--- config.mk ---
export PLATFORM = ihp-sg13g2
export DESIGN_NAME = alu_arbiter
export DESIGN_NICKNAME = d
export VERILOG_FILES = /design/src/rtl/alu_arbiter.sv
export SDC_FILE = /design/constraint.sdc
export NUM_CORES = 1
export LEC_CHECK = 0
export BUFFER_PORTS_ARGS = -buffer_cell sg13g2_buf_2
export CAP_MARGIN = 5
export CELL_PAD_IN_SITES_DETAIL_PLACEMENT = 0
export CELL_PAD_IN_SITES_GLOBAL_PLACEMENT = 1
export CORE_UTILIZATION = 39
export CTS_BUF_LIST = sg13g2_buf_4
export DETAILED_ROUTE_END_ITERATION = 10
export PLACE_DENSITY_LB_ADDON = 0.25
export REMOVE_ABC_BUFFERS = 1
export SLEW_MARGIN = 15
export SYNTH_ARGS = -nofsm -noshare
export SYNTH_HDL_FRONTEND = slang
export SYNTH_SLANG_ARGS = --single-unit
--- constraint.sdc ---
create_clock -name clk -period 1.5 [get_ports clk]
set_clock_uncertainty 0.1 [all_clocks]
set_input_delay 0.15 -clock clk [delete_from_list [all_inputs] [get_ports clk]]
set_output_delay 0.15 -clock clk [all_outputs]
set_load 0.02 [all_outputs]
--- src/rtl/alu_arbiter.sv ---
// Round-robin scheduler sharing one alu_top between two requesters. It holds the ALU
// inputs for a per-opcode latency and returns the sampled results on a tagged response.
//   state | meaning
//   IDLE  | arbitrating, readies may assert
//   EXEC  | ALU inputs driven, latency counting down
//   DONE  | response valid, waiting for rsp_ready
module alu_arbiter #(
    parameter int ALU_LAT = 2,
    parameter int MUL_LAT = 18
) (
    input  logic        clk,
    input  logic        rst,
    input  logic        req0_valid,
    output logic        req0_ready,
    input  logic [3:0]  req0_opcode,
    input  logic [15:0] req0_opx,
    input  logic [15:0] req0_opy,
    input  logic        req0_cin,
    input  logic        req1_valid,
    output logic        req1_ready,
    input  logic [3:0]  req1_opcode,
    input  logic [15:0] req1_opx,
    input  logic [15:0] req1_opy,
    input  logic        req1_cin,
    output logic [3:0]  alu_opcode,
    output logic [15:0] alu_opx,
    output logic [15:0] alu_opy,
    output logic        alu_cin,
    input  logic [15:0] alu_ar,
    input  logic [31:0] alu_mult,
    input  logic [3:0]  alu_sta,
    output logic        rsp_valid,
    input  logic        rsp_ready,
    output logic        rsp_id,
    output logic [15:0] rsp_ar,
    output logic [31:0] rsp_mult,
    output logic [3:0]  rsp_sta,
    output logic        rsp_err,
    output logic        busy
);

    typedef enum logic [1:0] {IDLE, EXEC, DONE} state_t;

    localparam logic [4:0] ALU_LOAD = 5'(ALU_LAT - 1);
    localparam logic [4:0] MUL_LOAD = 5'(MUL_LAT - 1);

    state_t      r_state;
    state_t      w_next;
    logic        r_last_grant;
    logic        r_id;
    logic [3:0]  r_opcode;
    logic [15:0] r_opx;
    logic [15:0] r_opy;
    logic        r_cin;
    logic [4:0]  r_cnt;
    logic [15:0] r_rsp_ar;
    logic [31:0] r_rsp_mult;
    logic [3:0]  r_rsp_sta;
    logic        r_rsp_err;

    logic        w_grant_id;
    logic        w_accept;
    logic [3:0]  w_sel_opcode;
    logic [15:0] w_sel_opx;
    logic [15:0] w_sel_opy;
    logic        w_sel_cin;
    logic        w_illegal;
    logic        w_is_mul;
    logic        w_exec_last;

    // With both valid, the requester that did not win last time gets the grant.
    always_comb begin
        w_grant_id   = (req0_valid && req1_valid) ? ~r_last_grant : req1_valid;
        req0_ready   = (r_state == IDLE) && req0_valid && !w_grant_id;
        req1_ready   = (r_state == IDLE) && req1_valid && w_grant_id;
        w_accept     = req0_ready || req1_ready;
        w_sel_opcode = w_grant_id ? req1_opcode : req0_opcode;
        w_sel_opx    = w_grant_id ? req1_opx : req0_opx;
        w_sel_opy    = w_grant_id ? req1_opy : req0_opy;
        w_sel_cin    = w_grant_id ? req1_cin : req0_cin;
        w_illegal    = (w_sel_opcode == 4'hF);
        w_is_mul     = (w_sel_opcode >= 4'hB);
        w_exec_last  = (r_state == EXEC) && (r_cnt == 5'd0);
    end

    always_ff @(posedge clk or negedge rst) begin
        if (!rst) r_state <= IDLE;
        else      r_state <= w_next;
    end

    always_comb begin
        w_next = r_state;
        case (r_state)
            IDLE:    if (w_accept) w_next = w_illegal ? DONE : EXEC;
            EXEC:    if (r_cnt == 5'd0) w_next = DONE;
            DONE:    if (rsp_ready) w_next = IDLE;
            default: w_next = IDLE;
        endcase
    end

    // Operands are only captured for legal opcodes so the ALU never sees an illegal command.
    always_ff @(posedge clk or negedge rst) begin
        if (!rst) begin
            r_last_grant <= 1'b1;
            r_id         <= 1'b0;
            r_opcode     <= 4'h0;
            r_opx        <= 16'h0;
            r_opy        <= 16'h0;
            r_cin        <= 1'b0;
            r_cnt        <= 5'd0;
            r_rsp_ar     <= 16'h0;
            r_rsp_mult   <= 32'h0;
            r_rsp_sta    <= 4'h0;
            r_rsp_err    <= 1'b0;
        end else begin
            if (w_accept) begin
                r_id         <= w_grant_id;
                r_last_grant <= w_grant_id;
                if (w_illegal) begin
                    r_rsp_ar   <= 16'h0;
                    r_rsp_mult <= 32'h0;
                    r_rsp_sta  <= 4'h0;
                    r_rsp_err  <= 1'b1;
                end else begin
                    r_opcode <= w_sel_opcode;
                    r_opx    <= w_sel_opx;
                    r_opy    <= w_sel_opy;
                    r_cin    <= w_sel_cin;
                    r_cnt    <= w_is_mul ? MUL_LOAD : ALU_LOAD;
                end
            end
            if (w_exec_last) begin
                r_rsp_ar   <= alu_ar;
                r_rsp_mult <= alu_mult;
                r_rsp_sta  <= alu_sta;
                r_rsp_err  <= 1'b0;
            end else if (r_state == EXEC) begin
                r_cnt <= r_cnt - 5'd1;
            end
        end
    end

    always_comb begin
        alu_opcode = (r_state == EXEC) ? r_opcode : 4'h0;
        alu_opx    = r_opx;
        alu_opy    = r_opy;
        alu_cin    = r_cin;
        rsp_valid  = (r_state == DONE);
        rsp_id     = r_id;
        rsp_ar     = r_rsp_ar;
        rsp_mult   = r_rsp_mult;
        rsp_sta    = r_rsp_sta;
        rsp_err    = r_rsp_err;
        busy       = (r_state != IDLE);
    end

endmodule

--- ihp-sg13g2_excerpts/config.mk ---
# From ihp-sg13g2/config.mk (excerpt)
# The design's config.mk overrides what is set with ?=.
export DONT_USE_CELLS += \
sg13g2_lgcp_1 \
sg13g2_sighold \
sg13g2_slgcp_1 \
sg13g2_dfrbp_2
export IO_PLACER_V ?= Metal2
export IO_PLACER_H ?= Metal3
export MIN_ROUTING_LAYER    ?= Metal2
export MAX_ROUTING_LAYER    ?= Metal5
--- ihp-sg13g2_excerpts/tech.lef ---
# From ihp-sg13g2/lef/sg13g2_tech.lef (excerpt)
LAYER Metal2
  TYPE ROUTING ;
  DIRECTION VERTICAL ;
  PITCH 0.48 ;
  WIDTH 0.20 ;
END Metal2
LAYER Metal3
  TYPE ROUTING ;
  DIRECTION HORIZONTAL ;
  PITCH 0.42 ;
  WIDTH 0.20 ;
END Metal3
LAYER Metal4
  TYPE ROUTING ;
  DIRECTION VERTICAL ;
  PITCH 0.48 ;
  WIDTH 0.20 ;
END Metal4
LAYER Metal5
  TYPE ROUTING ;
  DIRECTION HORIZONTAL ;
  PITCH 0.42 ;
  WIDTH 0.20 ;
END Metal5
# From ihp-sg13g2/lef/sg13g2_stdcell.lef (excerpt)
SITE CoreSite
  CLASS CORE ;
  SIZE 0.48 BY 3.78 ;
END CoreSite
--- ihp-sg13g2_excerpts/setRC.tcl ---
# From ihp-sg13g2/setRC.tcl (excerpt)
# Resistance in kohm and capacitance in pF, per um of wire. Final timing uses extracted values instead.
set_layer_rc -layer Metal2 -resistance 2.53519E-03 -capacitance 1.69121E-04
set_layer_rc -layer Metal3 -resistance 1.54329E-03 -capacitance 1.82832E-04
set_layer_rc -layer Metal4 -resistance 6.31424E-04 -capacitance 1.66454E-04
set_layer_rc -layer Metal5 -resistance 6.84051E-04 -capacitance 8.57431E-05
set_wire_rc -signal -resistance 2.07259E-03 -capacitance 1.73072E-04
set_wire_rc -clock -resistance 2.48603E-03 -capacitance 1.44812E-04
--- ihp-sg13g2_excerpts/cells.lib ---
/* Excerpt of the cell library that the flow read, with its values unchanged. It holds, for a
   selection of cell families, the type with the most instances after synthesis of run 1. Some cells
   of the worst setup path after layout of run 1 are included. Delay tables are given for some arcs
   of that path, cut to the rows and columns near its slews and loads. Everything else is left out.
   */
/* ihp-sg13g2/lib/sg13g2_stdcell_typ_1p20V_25C.lib */
library (sg13g2_stdcell_typ_1p20V_25C) {
  delay_model : table_lookup;
  capacitive_load_unit (1,pf);
  leakage_power_unit : "1pW";
  time_unit : "1ns";
  voltage_unit : "1V";
  input_threshold_pct_fall : 50;
  input_threshold_pct_rise : 50;
  nom_temperature : 25;
  nom_voltage : 1.2;
  output_threshold_pct_fall : 50;
  output_threshold_pct_rise : 50;
  slew_lower_threshold_pct_fall : 20;
  slew_lower_threshold_pct_rise : 20;
  slew_upper_threshold_pct_fall : 80;
  slew_upper_threshold_pct_rise : 80;
  operating_conditions (sg13g2_stdcell_typ_1p20V_25C) {
    process : 1;
    temperature : 25;
    voltage : 1.2;
  }
  lu_table_template (TIMING_DELAY_7x7ds1) {
    variable_1 : input_net_transition;
    variable_2 : total_output_net_capacitance;
  }
  cell (sg13g2_buf_2) {
    area : 9.072;
    pin (X) {
      direction : "output";
      function : "A";
      timing () {
        related_pin : "A";
        timing_sense : positive_unate;
        timing_type : combinational;
        cell_rise (TIMING_DELAY_7x7ds1) {
          index_1 ("0.0186, 0.0966");
          index_2 ("0.001, 0.0468");
          values ( \
            "0.0560683, 0.126202", \
            "0.0935084, 0.164723" \
          );
        }
      }
    }
    pin (A) {
      direction : "input";
      capacitance : 0.00261926;
      rise_capacitance : 0.002663;
      fall_capacitance : 0.00257552;
    }
  }
  cell (sg13g2_dfrbpq_1) {
    area : 48.9888;
    cell_leakage_power : 510.516;
    pin (Q) {
      direction : "output";
      function : "IQ";
      timing () {
        related_pin : "CLK";
        timing_sense : non_unate;
        timing_type : rising_edge;
        cell_rise (TIMING_DELAY_7x7ds1) {
          index_1 ("0.0186, 0.0966");
          index_2 ("0.001, 0.0234, 0.039");
          values ( \
            "0.156312, 0.221556, 0.264872", \
            "0.193883, 0.259702, 0.303134" \
          );
        }
      }
    }
    pin (CLK) {
      direction : "input";
      capacitance : 0.00276968;
      rise_capacitance : 0.00296935;
      fall_capacitance : 0.00253673;
    }
    pin (D) {
      direction : "input";
      capacitance : 0.00141962;
      rise_capacitance : 0.00140953;
      fall_capacitance : 0.00142972;
    }
    pin (RESET_B) {
      direction : "input";
      capacitance : 0.00508666;
      rise_capacitance : 0.00509659;
      fall_capacitance : 0.00507838;
    }
    ff (IQ,IQN) {
      clear : "RESET_B'";
      clocked_on : "CLK";
      next_state : "D";
    }
  }
  cell (sg13g2_mux2_1) {
    area : 18.144;
    cell_leakage_power : 246.339;
    pin (X) {
      direction : "output";
      function : "(!S*A0)+(S*A1)";
      timing () {
        related_pin : "A1";
        timing_sense : positive_unate;
        timing_type : combinational;
        cell_fall (TIMING_DELAY_7x7ds1) {
          index_1 ("0.0186, 0.0966");
          index_2 ("0.001, 0.0234, 0.039");
          values ( \
            "0.0969935, 0.171768, 0.209285", \
            "0.128675, 0.204437, 0.242149" \
          );
        }
      }
    }
    pin (A0) {
      direction : "input";
      capacitance : 0.00278055;
      rise_capacitance : 0.00282301;
      fall_capacitance : 0.00273808;
    }
    pin (A1) {
      direction : "input";
      capacitance : 0.00288461;
      rise_capacitance : 0.0029269;
      fall_capacitance : 0.00284232;
    }
    pin (S) {
      direction : "input";
      capacitance : 0.00505031;
      rise_capacitance : 0.00509659;
      fall_capacitance : 0.00500403;
    }
  }
  cell (sg13g2_nand2_1) {
    area : 7.2576;
    cell_leakage_power : 81.2456;
    pin (Y) {
      direction : "output";
      function : "!(A*B)";
    }
    pin (A) {
      direction : "input";
      capacitance : 0.00288593;
      rise_capacitance : 0.00292764;
      fall_capacitance : 0.00284422;
    }
    pin (B) {
      direction : "input";
      capacitance : 0.00297812;
      rise_capacitance : 0.00309603;
      fall_capacitance : 0.0028602;
    }
  }
  cell (sg13g2_nor2_2) {
    area : 10.8864;
    pin (Y) {
      direction : "output";
      function : "!(A+B)";
      timing () {
        related_pin : "A";
        timing_sense : negative_unate;
        timing_type : combinational;
        cell_rise (TIMING_DELAY_7x7ds1) {
          index_1 ("0.0186, 0.0966");
          index_2 ("0.001, 0.0234, 0.039");
          values ( \
            "0.0393946, 0.106203, 0.15156", \
            "0.0627281, 0.136898, 0.183051" \
          );
        }
      }
    }
    pin (A) {
      direction : "input";
      capacitance : 0.00580332;
      rise_capacitance : 0.0057576;
      fall_capacitance : 0.00584904;
    }
    pin (B) {
      direction : "input";
      capacitance : 0.00560432;
      rise_capacitance : 0.00575112;
      fall_capacitance : 0.00545751;
    }
  }
  cell (sg13g2_nor2b_1) {
    area : 9.072;
    pin (Y) {
      direction : "output";
      function : "!(A+!B_N)";
      timing () {
        related_pin : "A";
        timing_sense : negative_unate;
        timing_type : combinational;
        cell_fall (TIMING_DELAY_7x7ds1) {
          index_1 ("0.0186, 0.0966");
          index_2 ("0.001, 0.0234");
          values ( \
            "0.0218649, 0.0737125", \
            "0.0430792, 0.119788" \
          );
        }
      }
    }
    pin (A) {
      direction : "input";
      capacitance : 0.00292348;
      rise_capacitance : 0.00299738;
      fall_capacitance : 0.00284958;
    }
    pin (B_N) {
      direction : "input";
      capacitance : 0.00226593;
      rise_capacitance : 0.00229613;
      fall_capacitance : 0.00223574;
    }
  }
  cell (sg13g2_o21ai_1) {
    area : 9.072;
    cell_leakage_power : 126.64;
    pin (Y) {
      direction : "output";
      function : "!((A1+A2)*B1)";
    }
    pin (A1) {
      direction : "input";
      capacitance : 0.00337155;
      rise_capacitance : 0.00346418;
      fall_capacitance : 0.00327892;
    }
    pin (A2) {
      direction : "input";
      capacitance : 0.0033406;
      rise_capacitance : 0.00352754;
      fall_capacitance : 0.00315366;
    }
    pin (B1) {
      direction : "input";
      capacitance : 0.00320963;
      rise_capacitance : 0.00329962;
      fall_capacitance : 0.00311964;
    }
  }
}
# Use of the excerpt's cells after synthesis of run 1
# synth_cells_by_type
cell_type,count,area_um2
nand2_1,109,791.1
dfrbpq_1,99,4849.9
o21ai_1,64,580.6
mux2_1,59,1070.5
buf_2,7,63.5
nor2b_1,4,36.3
nor2_2,2,21.8
types not in the excerpt (25),94,1302.5
all cells,438,8716.1

# Slew, load and delay along the final worst setup path of run 1
# Loads are pin plus wire capacitance. Wire resistance can move a delay away from a plain table lookup.
# layout_launch
kind,register to register
launch_clk_at_ns,0.2935
# layout_path_arcs
cell_type,pins,edges,input_wire_delay_ns,in_slew_ns,fanout,load_pF,cell_delay_ns
dfrbpq_1,CLK to Q,rise to rise,0.0000,0.0487,4,0.0159,0.2144
nor2b_1,A to Y,rise to fall,0.0000,0.0727,2,0.0129,0.0733
nor2_2,A to Y,fall to rise,0.0002,0.0561,2,0.0068,0.0688
buf_2,A to X,rise to rise,0.0001,0.0527,7,0.0410,0.1336
mux2_1,S to X,rise to fall,0.0008,0.0925,1,0.0067,0.1871
dlygate4sd3_1,A to X,fall to fall,0.0001,0.0441,1,0.0078,0.3967
mux2_1,A1 to X,fall to fall,0.0001,0.0503,1,0.0038,0.1192
# layout_path_end
arrival_ns,1.4879
required_time_ns,1.5855
setup_slack_ns,0.0976

==> results.py, run 1 <==
metrics = {
    "global_routing": {
        "grtUsageTotal": 0.0812,
        "first_global_vias": 4706,
        "gr-total-overflow": 0,
        "grt_pass1_wl_mm": 31.4,
        "use_metal3": 0.142,
        "grt_antenna_before_repair": 0,
        "grt_util_metal4": 0.00317,
        "grt_start_max_net_pins": 17,
        "busiest_layer": "Metal2",
        "use_metal2": 0.183,
    },
    "critical_path": {
        "path_max_fanout": 7,
        "arrival_ns": 1.49,
        "rrSetupSlack_ns": 0.1,
        "crit_type": "reg2reg",
        "critPathLaunchType": "flop",
        "cp.required_ns": 1.59,
        "worstSetupEndpointType": "flop",
    },
    "clocking": {
        "cts_tree": "done",
        "clock_tree.root_cell": "buf_4",
        "cts_buffer_depth": 2,
        "clock-sinks": 99,
        "clk_latency_ns": 0.30,
        "cts_made_buffers": 17,
        "htreeDepth": 4,
        "cts.clk_slew.worst_paths_ns": 0.05,
    },
    "floorplan": {
        "fp.dieW_um": 185,
        "die_area_um2": 34000,
        "start_util": 0.397,
        "nWellTaps": 0,
        "core_um2": 21900,
        "rows": 39,
        "io_pins": 226,
        "die_height_um": 185,
    },
    "sta": {
        "slew_viol_final": 0,
        "drv_fanout": 1,
        "rsz0062_at_grt": "false",
        "fin_crit_ns": 1.40,
        "worstMarginPinSlew_ns": 0.247,
        "setup_tns_ns": 0,
        "hold_ws_ns": 0.0268,
        "finalHoldViolCount": 0,
        "relSlewSlack": 0.901,
        "setup_viol": 0,
        "fmax_ghz": 0.713,
        "finalCritPeriodShare": 0.935,
    },
    "layout": {
        "final_cell_mix": "buf_2 (238), nand2_1 (109), dfrbpq_1 (99)",
        "area_growth_pct": 40.9,
        "drive_above_1_share": 0.350,
        "fin_util": 0.560,
        "nNetsFinal": 921,
        "layout_commonest_cell": "buf_2",
        "instances_no_fill": 801,
        "num_antenna_cells": 0,
        "nFillCells": 1195,
    },
    "status": {
        "status": "finished with violations",
        "violations": "fanout limit",
    },
    "power_and_ir_drop": {
        "p_leak_nw": 700,
        "cellPowerDensity_nw_per_um2": 883,
        "power_w": 0.0108,
        "ir_drop_mv": 13.1,
    },
    "routing": {
        "drtPass1Iterations": 4,
        "routed-via-count": 4221,
        "routed_wl_mm": 21.1,
        "viasPerCell": 5.27,
        "drt_iter0_markers": 120,
        "wl_per_cell_um": 26.4,
        "ant_nets": 0,
        "drc": 0,
    },
    "placed_design": {
        "place_inst": 698,
        "gp_congestion": 0.600,
        "dp_hpwl_mm": 16.7,
        "port_buffers": 225,
    },
    "logic_synthesis": {
        "seq_area_frac_synth": 0.556,
        "yosys_warnings": 1,
        "netlist_instances": 438,
        "synth_area_per_cell_um2": 19.9,
        "yosysUniqueCellTypes": 32,
        "syn-cell-area_um2": 8720,
        "synth_seq_cells": 99,
    },
    "flow_run": {
        "maxCapViolCount": 0,
    },
    "worst_hold_path": {
        "holdCritPathClass": "in2reg",
    },
}
stage by stage:
stage | instance area, um^2 | setup WS, ns
after global routing | 12300 | 0.0459
after CTS | 12000 | 0.00670
final | 12300 | 0.0976
after detailed placement | 10800 | 0.0975
after global placement | 10800 | 0.114
after floorplan | 8110 | -0.527
Yosys cell counts:
cell | number | area share
a21o_1 | 2 | 0.0029
a21oi_1 | 8 | 0.0083
a22oi_1 | 7 | 0.0087
and2_1 | 1 | 0.0010
and3_1 | 2 | 0.0029
and3_2 | 1 | 0.0015
and4_2 | 1 | 0.0019
buf_1 | 2 | 0.0017
buf_16 | 3 | 0.016
buf_2 | 7 | 0.0073
buf_4 | 6 | 0.010
buf_8 | 13 | 0.035
dfrbpq_1 | 99 | 0.56
inv_1 | 9 | 0.0056
mux2_1 | 59 | 0.12
mux2_2 | 7 | 0.016
nand2_1 | 109 | 0.091
nand2b_1 | 3 | 0.0031
nand2b_2 | 1 | 0.0017
nand3_1 | 5 | 0.0052
nand3b_1 | 4 | 0.0058
nand4_1 | 3 | 0.0037
nor2_1 | 7 | 0.0058
nor2_2 | 2 | 0.0025
nor2b_1 | 4 | 0.0042
nor3_1 | 2 | 0.0021
nor3_2 | 2 | 0.0037
nor4_1 | 1 | 0.0012
o21ai_1 | 64 | 0.067
or2_1 | 1 | 0.0010
or3_1 | 2 | 0.0029
or4_1 | 1 | 0.0017
final timing paths:
kind                                          start                      end  cells past startpoint
max in group asynchronous                       rst   alu_opx[7]$_DFFE_PN0P_                      3
max                        r_last_grant$_DFFE_PN1P_  alu_opx[10]$_DFFE_PN0P_                      6
min reg2reg                     rsp_err$_DFFE_PN0P_      rsp_err$_DFFE_PN0P_                      2
max reg2reg                r_last_grant$_DFFE_PN1P_  alu_opx[10]$_DFFE_PN0P_                      6
min                                  req0_opcode[3]  r_opcode[3]$_DFFE_PN0P_                      3
min in group asynchronous                       rst   alu_opy[2]$_DFFE_PN0P_                      2
timing repair:
| action | in CTS | in global routing |
|---|---|---|
| resized for setup | 0 | 1 |
| endpoints found under the setup margin | 0 | 2 |
| setup buffers | 0 | 2 |
| hold endpoints to repair | 54 | 10 |
| hold buffers | 54 | 17 |
registers in the layout (all words and copies together), names as in the netlist:
register and flops:
alu_cin 1, alu_opx 16, alu_opy 16, r_cnt 5, r_last_grant 1, r_opcode 4, r_state 2, rsp_ar 16
rsp_err 1, rsp_id 1, rsp_mult 32, rsp_sta 4
final cells by class:
| class | instances | area (um^2) | share of cell area |
|---|---|---|---|
| Timing Repair Buffer | 364 | 3850 | 0.314 |
| Clock buffer | 17 | 247 | 0.0201 |
| Inverter | 9 | 49.0 | 0.00399 |
| Multi-Input combinational cell | 299 | 3210 | 0.261 |
| Clock inverter | 13 | 70.8 | 0.00576 |
| Sequential cell | 99 | 4850 | 0.395 |
critical path, stage by stage (launching register included):
cell and delay, ns:
dfrbpq_1 0.21, nor2b_1 0.07, nor2_2 0.07, buf_2 0.13
mux2_1 0.19, dlygate4sd3_1 0.40, mux2_1 0.12
cell families (layout without fill, tap and decap cells):
logic type / after synthesis / in the layout / share of synthesized area
DFF: 99 / 99 / 0.556
buffers and inverters: 40 / 403 / 0.0754
and+or+nand+nor: 152 / 152 / 0.143
AOI/OAI and AO/OA: 81 / 81 / 0.0866
muxes: 66 / 66 / 0.139
layer usage:
metal / wire length [um] / vias up
Metal1: - / 2282
Metal2: 10500 / 1913
Metal3: 10400 / 26
Metal4: 251 / 0
Metal5: 0 / -
report_power, final:
group          internal, W  switching (W)
Combinational      0.00192        0.00211
Clock             0.000441       0.000595
Sequential         0.00534       0.000443
No activity file was read; power rests on OpenSTA's default activity.
==> run 2, diff against run 1 <==
Settings changed: CORE_ASPECT_RATIO from default to 1.25.
==> run 2 against run 1 <==
Against the previous run: the run still ends with fanout limit unresolved; first-iteration DRC count up 28%; critical path depth is 2 higher; count of clock-buffer cells in the layout is the same; routed wire length increased by 0.49%; via count grew 0.52%; flip-flop and latch count unchanged; clock power about the same; register-to-register slack gained 0.08 ns; core utilization is 0.87 points lower; hold slack got worse by 0.0075 ns; largest cell class unchanged.
==> results.py, run 2 (same netlist as run 1, synthesis figures left out) <==
metrics = {
    "sta": {
        "setup_viol": 0,
        "rsz0062_at_grt": "false",
        "fmax_ghz": 0.699,
        "fin_ws_ns": 0.0700,
        "worstMarginPinSlew_ns": 0.236,
        "fin_crit_ns": 1.43,
        "relSlewSlack": 0.906,
        "drv_fanout": 1,
        "finalHoldViolCount": 0,
        "finalCritPeriodShare": 0.953,
        "slew_viol_final": 0,
        "hold_ws_ns": 0.0192,
    },
    "clocking": {
        "cts_made_buffers": 17,
        "clock_tree.root_cell": "buf_4",
        "cts_tree": "done",
        "cts.clk_slew.worst_paths_ns": 0.05,
        "cts_setup_buffers": 0,
        "htreeDepth": 4,
        "clock-sinks": 99,
        "cts_buffer_depth": 2,
        "clk_latency_ns": 0.30,
    },
    "status": {
        "violations": "fanout limit",
        "status": "finished with violations",
    },
    "power_and_ir_drop": {
        "power_w": 0.0108,
        "ir_drop_mv": 16.8,
        "cellPowerDensity_nw_per_um2": 901,
        "p_leak_nw": 694,
    },
    "routing": {
        "drc": 0,
        "drtPass1Iterations": 4,
        "routed_wl_mm": 21.2,
        "drt_iter0_markers": 153,
        "ant_nets": 0,
        "routed-via-count": 4243,
        "viasPerCell": 5.39,
        "wl_per_cell_um": 27.0,
    },
    "layout": {
        "area_growth_pct": 37.1,
        "layout_commonest_cell": "buf_2",
        "nNetsFinal": 907,
        "stdcell_area_um2": 12000,
        "final_cell_mix": "buf_2 (233), nand2_1 (109), dfrbpq_1 (99)",
        "instances_no_fill": 787,
        "largest_reg_flops": 32,
        "num_antenna_cells": 0,
        "drive_above_1_share": 0.342,
    },
    "floorplan": {
        "core_um2": 21700,
        "io_pins": 226,
        "die_area_um2": 34100,
        "die_height_um": 202,
        "rows": 43,
        "fp.dieW_um": 169,
        "nWellTaps": 0,
        "start_util": 0.402,
    },
    "placed_design": {
        "place_inst": 701,
        "dp_slack_ns": 0.0795,
        "gp_congestion": 0.631,
        "port_buffers": 225,
        "place_area_um2": 10700,
        "dp_hpwl_mm": 17.3,
    },
    "critical_path": {
        "path_max_fanout": 8,
        "worstSetupEndpointType": "flop",
        "critPathLaunchType": "input pin",
        "reg2reg_depth": 6,
        "rrSetupSlack_ns": 0.18,
        "reg2reg_from": "r_state[0]$_DFFE_PN0P_",
        "arrival_ns": 1.51,
        "r2r_end": "alu_opy[11]$_DFFE_PN0P_",
        "crit_type": "in2reg",
        "cp.required_ns": 1.58,
    },
    "worst_hold_path": {
        "worstHoldStart": "req0_opcode[3]",
        "holdCritPathClass": "in2reg",
        "whs_path_depth": 3,
        "worstHoldEndpoint": "r_opcode[3]$_DFFE_PN0P_",
    },
    "global_routing": {
        "gr-total-overflow": 0,
        "grt_antenna_before_repair": 0,
        "grtUsageTotal": 0.0830,
        "first_global_vias": 4703,
        "grt_start_max_net_pins": 17,
        "grt_pass1_wl_mm": 32.0,
    },
    "flow_run": {
        "maxCapViolCount": 0,
    },
}
run 2: cell count changes in the layout (fill, tap and decap cells not counted):
cell and change:
buf_4 -2, buf_2 -5, buf_8 -4, dlygate4sd3_1 -15
buf_1 +12
run 2: critical path, stage by stage:
cell and delay [ns]:
dlygate4sd3_1 0.35, buf_2 0.08, nand4_1 0.18, a21o_1 0.17
a21oi_1 0.14, buf_4 0.17, buf_1 0.16, o21ai_1 0.11
run 2: worst max-delay path by stage:
stage	from	to	slack (ns)
finish	req0_opcode[2]	rsp_mult[16]$_DFFE_PN0P_	0.07
detailed placement	req0_opcode[3]	rsp_ar[11]$_DFFE_PN0P_	0.08
global route	r_last_grant$_DFFE_PN1P_	req1_ready	0.009
global placement	req1_opcode[3]	rsp_mult[22]$_DFFE_PN0P_	0.16
floorplan	r_last_grant$_DFFE_PN1P_	rsp_ar[0]$_DFFE_PN0P_	-0.53
CTS	req0_opcode[2]	rsp_ar[11]$_DFFE_PN0P_	0.05
run 2: timing repair:
| item | CTS | global route |
|---|---|---|
| hold buffers | 55 | 1 |
| hold endpoints to repair | 55 | 1 |
| resized for setup | 0 | 2 |
| setup endpoints to repair | 0 | 9 |
run 2: stage by stage:
step / setup TNS, ns / util
after global routing: 0 / 0.551
after detailed placement: 0 / 0.494
after global placement: 0 / 0.494
after CTS: 0 / 0.550
after floorplan: -41.34 / -
final: 0 / 0.551
run 2: metal layers:
| layer | up-vias | share of wire | wire length [um] | global-route usage |
|---|---|---|---|---|
| Metal4 | 0 | 0.019 | 410 | 0.00117 |
| Metal5 | - | 0 | 0 | 0 |
| Metal2 | 1918 | 0.47 | 9970 | 0.183 |
| Metal1 | 2258 | - | - | - |
| Metal3 | 67 | 0.51 | 10900 | 0.150 |
run 2: layout make-up:
type                       count  area (um^2)
clock inverter                13         70.8
multi-input combinational    299         3210
fill                        1188         9740
timing repair buffer         350         3530
inverter                       9         49.0
clock buffer                  17          247
sequential                    99         4850
run 2: report_power, final:
part / internal, W / total (W) / switching, W
Sequential: 0.00534 / 0.00579 / 0.000449
Combinational: 0.00185 / 0.00397 / 0.00212
Clock: 0.000440 / 0.00102 / 0.000575
Total: 0.00763 / 0.0108 / 0.00315
==> run 3, diff against run 2 <==
Settings changed: ABC_AREA from default to 1, CORE_UTILIZATION 39 to 38.
==> run 3 against run 2 <==
Against the previous run: the flow still finishes with violations (fanout limit); core utilization increased by 3.3 points; combinational power decreased by 9.8%; register-to-register slack got worse by 0.09 ns; critical path depth increased by 1; routed wire length increased by 7.5%; fmax increased by 1.6%; area after synthesis decreased by 3.5%; power decreased by 5.4%; synthesized cell count increased by 15%; final area increased by 5.2%; largest cell class unchanged.
==> results.py, run 3 <==
metrics = {
    "critical_path": {
        "reg2reg_from": "r_last_grant$_DFFE_PN1P_",
        "cp.required_ns": 1.57,
        "critPathLaunch": "r_last_grant$_DFFE_PN1P_",
        "cp_cell_sequence": "inv_2 -> nand2_2 -> nand2_2 -> buf_4 -> buf_2 -> nand2b_1 -> o21ai_1 -> dlygate4sd3_1 -> o21ai_1",
        "worstSetupEndpointType": "flop",
        "path_max_fanout": 8,
        "slowest_delay_ns": 0.38,
        "critPathLaunchType": "flop",
        "crit_type": "reg2reg",
        "arrival_ns": 1.48,
        "cp_slowest_cell": "dlygate4sd3_1",
    },
    "power_and_ir_drop": {
        "cellPowerDensity_nw_per_um2": 811,
        "ir_drop_mv": 12.6,
        "p_leak_nw": 659,
    },
    "logic_synthesis": {
        "yosysUniqueCellTypes": 21,
        "syn-cell-area_um2": 8410,
        "yosys_most_used_dff": "dfrbpq_1",
        "yosysTopAreaCell": "dfrbpq_1",
        "yosys-top-cells-count": "nand2_1 (151), dfrbpq_1 (99), o21ai_1 (76), nand3_1 (57), nand2b_1 (37)",
        "synth_seq_cells": 99,
        "netlist_instances": 503,
        "synthTopCellsByArea": "dfrbpq_1 (58%), nand2_1 (13%), o21ai_1 (8.2%)",
        "synth_top_area_frac": 0.577,
        "yosysMostFrequentCell": "nand2_1",
        "yosys_warnings": 1,
        "synth_area_per_cell_um2": 16.7,
        "seq_area_frac_synth": 0.577,
    },
    "layout": {
        "final_cell_mix": "buf_2 (236), nand2_1 (151), dfrbpq_1 (99)",
        "nFillCells": 1148,
        "area_growth_pct": 49.6,
        "layout_commonest_cell": "buf_2",
        "drive_above_1_share": 0.305,
        "stdcell_area_um2": 12600,
        "largest_reg_flops": 32,
        "multi_input_area_um2": 3000,
        "num_antenna_cells": 0,
        "regArea_um2": 4850,
        "nNetsFinal": 1022,
        "instances_no_fill": 902,
    },
    "placed_design": {
        "place_inst": 771,
        "port_buffers": 225,
        "dp_slack_ns": 0.0182,
        "place_area_um2": 10600,
        "dp_hpwl_mm": 17.5,
        "gp_congestion": 0.609,
    },
    "routing": {
        "routed_wl_mm": 22.8,
        "drtPass1Iterations": 4,
        "viasPerCell": 5.20,
        "routed-via-count": 4689,
        "ant_nets": 0,
        "drc": 0,
        "drt_iter0_markers": 176,
        "wl_per_cell_um": 25.3,
    },
    "clocking": {
        "cts_tree": "done",
        "cts_made_buffers": 17,
        "clock-sinks": 99,
        "cts.clk_slew.worst_paths_ns": 0.05,
        "clk_latency_ns": 0.29,
        "htreeDepth": 4,
        "cts_buffer_depth": 2,
        "clock_tree.root_cell": "buf_4",
    },
    "sta": {
        "worstMarginPinSlew_ns": 0.234,
        "hold_ws_ns": 0.0150,
        "fin_crit_ns": 1.41,
        "finalHoldViolCount": 0,
        "fin_ws_ns": 0.0930,
        "slew_viol_final": 0,
        "setup_viol": 0,
        "setup_tns_ns": 0,
        "rsz0062_at_grt": "true",
        "drv_fanout": 1,
        "relSlewSlack": 0.907,
        "finalCritPeriodShare": 0.938,
        "fmax_ghz": 0.711,
    },
    "floorplan": {
        "io_pins": 226,
        "core_um2": 21500,
        "fp.dieW_um": 168,
        "nWellTaps": 0,
        "rows": 43,
        "die_area_um2": 33800,
        "start_util": 0.390,
        "die_height_um": 201,
    },
    "global_routing": {
        "grt_antenna_before_repair": 0,
        "grt_pass1_wl_mm": 34.0,
        "first_global_vias": 4848,
        "grt_start_max_net_pins": 17,
        "grtUsageTotal": 0.0893,
        "gr-total-overflow": 0,
    },
    "flow_run": {
        "maxCapViolCount": 0,
    },
    "status": {
        "violations": "fanout limit",
        "status": "finished with violations",
    },
    "worst_hold_path": {
        "holdCritPathClass": "in2async",
    },
}
[run 3: cell types whose count changed after synthesis, moves of 5 or more]
cell	change
nand3_1	+52
nand2b_1	+34
buf_4	+5
o21ai_1	+12
mux2_2	-7
a22oi_1	-7
nand2_1	+42
mux2_1	-59
nand2_2	+7
[run 3: kinds of logic after synthesis]
family / synth area share
and+or+nand+nor: 0.267
DFF: 0.577
AOI/OAI and AO/OA: 0.0900
buffers and inverters: 0.0667
[run 3: cell type report]
class                      instances  area share
clock buffer                      17      0.0196
inverter                          12     0.00577
sequential                        99       0.386
clock inverter                    13     0.00563
multi-input combinational        358       0.239
timing repair buffer             403       0.345
[run 3: final timing paths]
| path | end | slack (ns) | cells after the start |
|---|---|---|---|
| setup / recovery | alu_opx[10]$_DFFE_PN0P_ | 0.09 | 9 |
| hold / removal | alu_opy[11]$_DFFE_PN0P_ | 0.02 | 1 |
| setup reg to reg | alu_opx[10]$_DFFE_PN0P_ | 0.09 | 9 |
| hold reg to reg | alu_opy[5]$_DFFE_PN0P_ | 0.19 | 2 |
| max in group asynchronous | rsp_ar[9]$_DFFE_PN0P_ | 0.79 | 3 |
| min in group clk | alu_cin$_DFFE_PN0P_ | 0.02 | 3 |
[run 3: timing repair]
action | 4_1_cts | 5_1_grt
gates resized for setup | 0 | 16
setup buffers | 0 | 5
setup endpoints to repair | 0 | 55
hold buffers | 93 | 3
hold endpoints to repair | 80 | 3
[run 3: metrics by stage]
step / util / total power (W)
after floorplan: - / 0.00741
after global placement: 0.491 / 0.00892
after detailed placement: 0.491 / 0.00901
after CTS: 0.577 / 0.0102
after global routing: 0.584 / 0.0108
final: 0.584 / 0.0102
[run 3: layer usage]
metal,wire (um),track usage
Metal2,11700,0.219
Metal5,0,0
Metal3,10800,0.147
Metal4,266,0.000690
[run 3: critical path: cells and delay by family, from the launching register on]
family,cells,cell delay [ns]
compound gates,2,0.12
buf+inv,4,0.66
flops,1,0.19
simple gates,3,0.21
[run 3: power by group]
part | internal [W] | switching [W]
Sequential | 0.00518 | 0.000400
Combinational | 0.00151 | 0.00207
Clock | 0.000441 | 0.000593
Total | 0.00713 | 0.00306
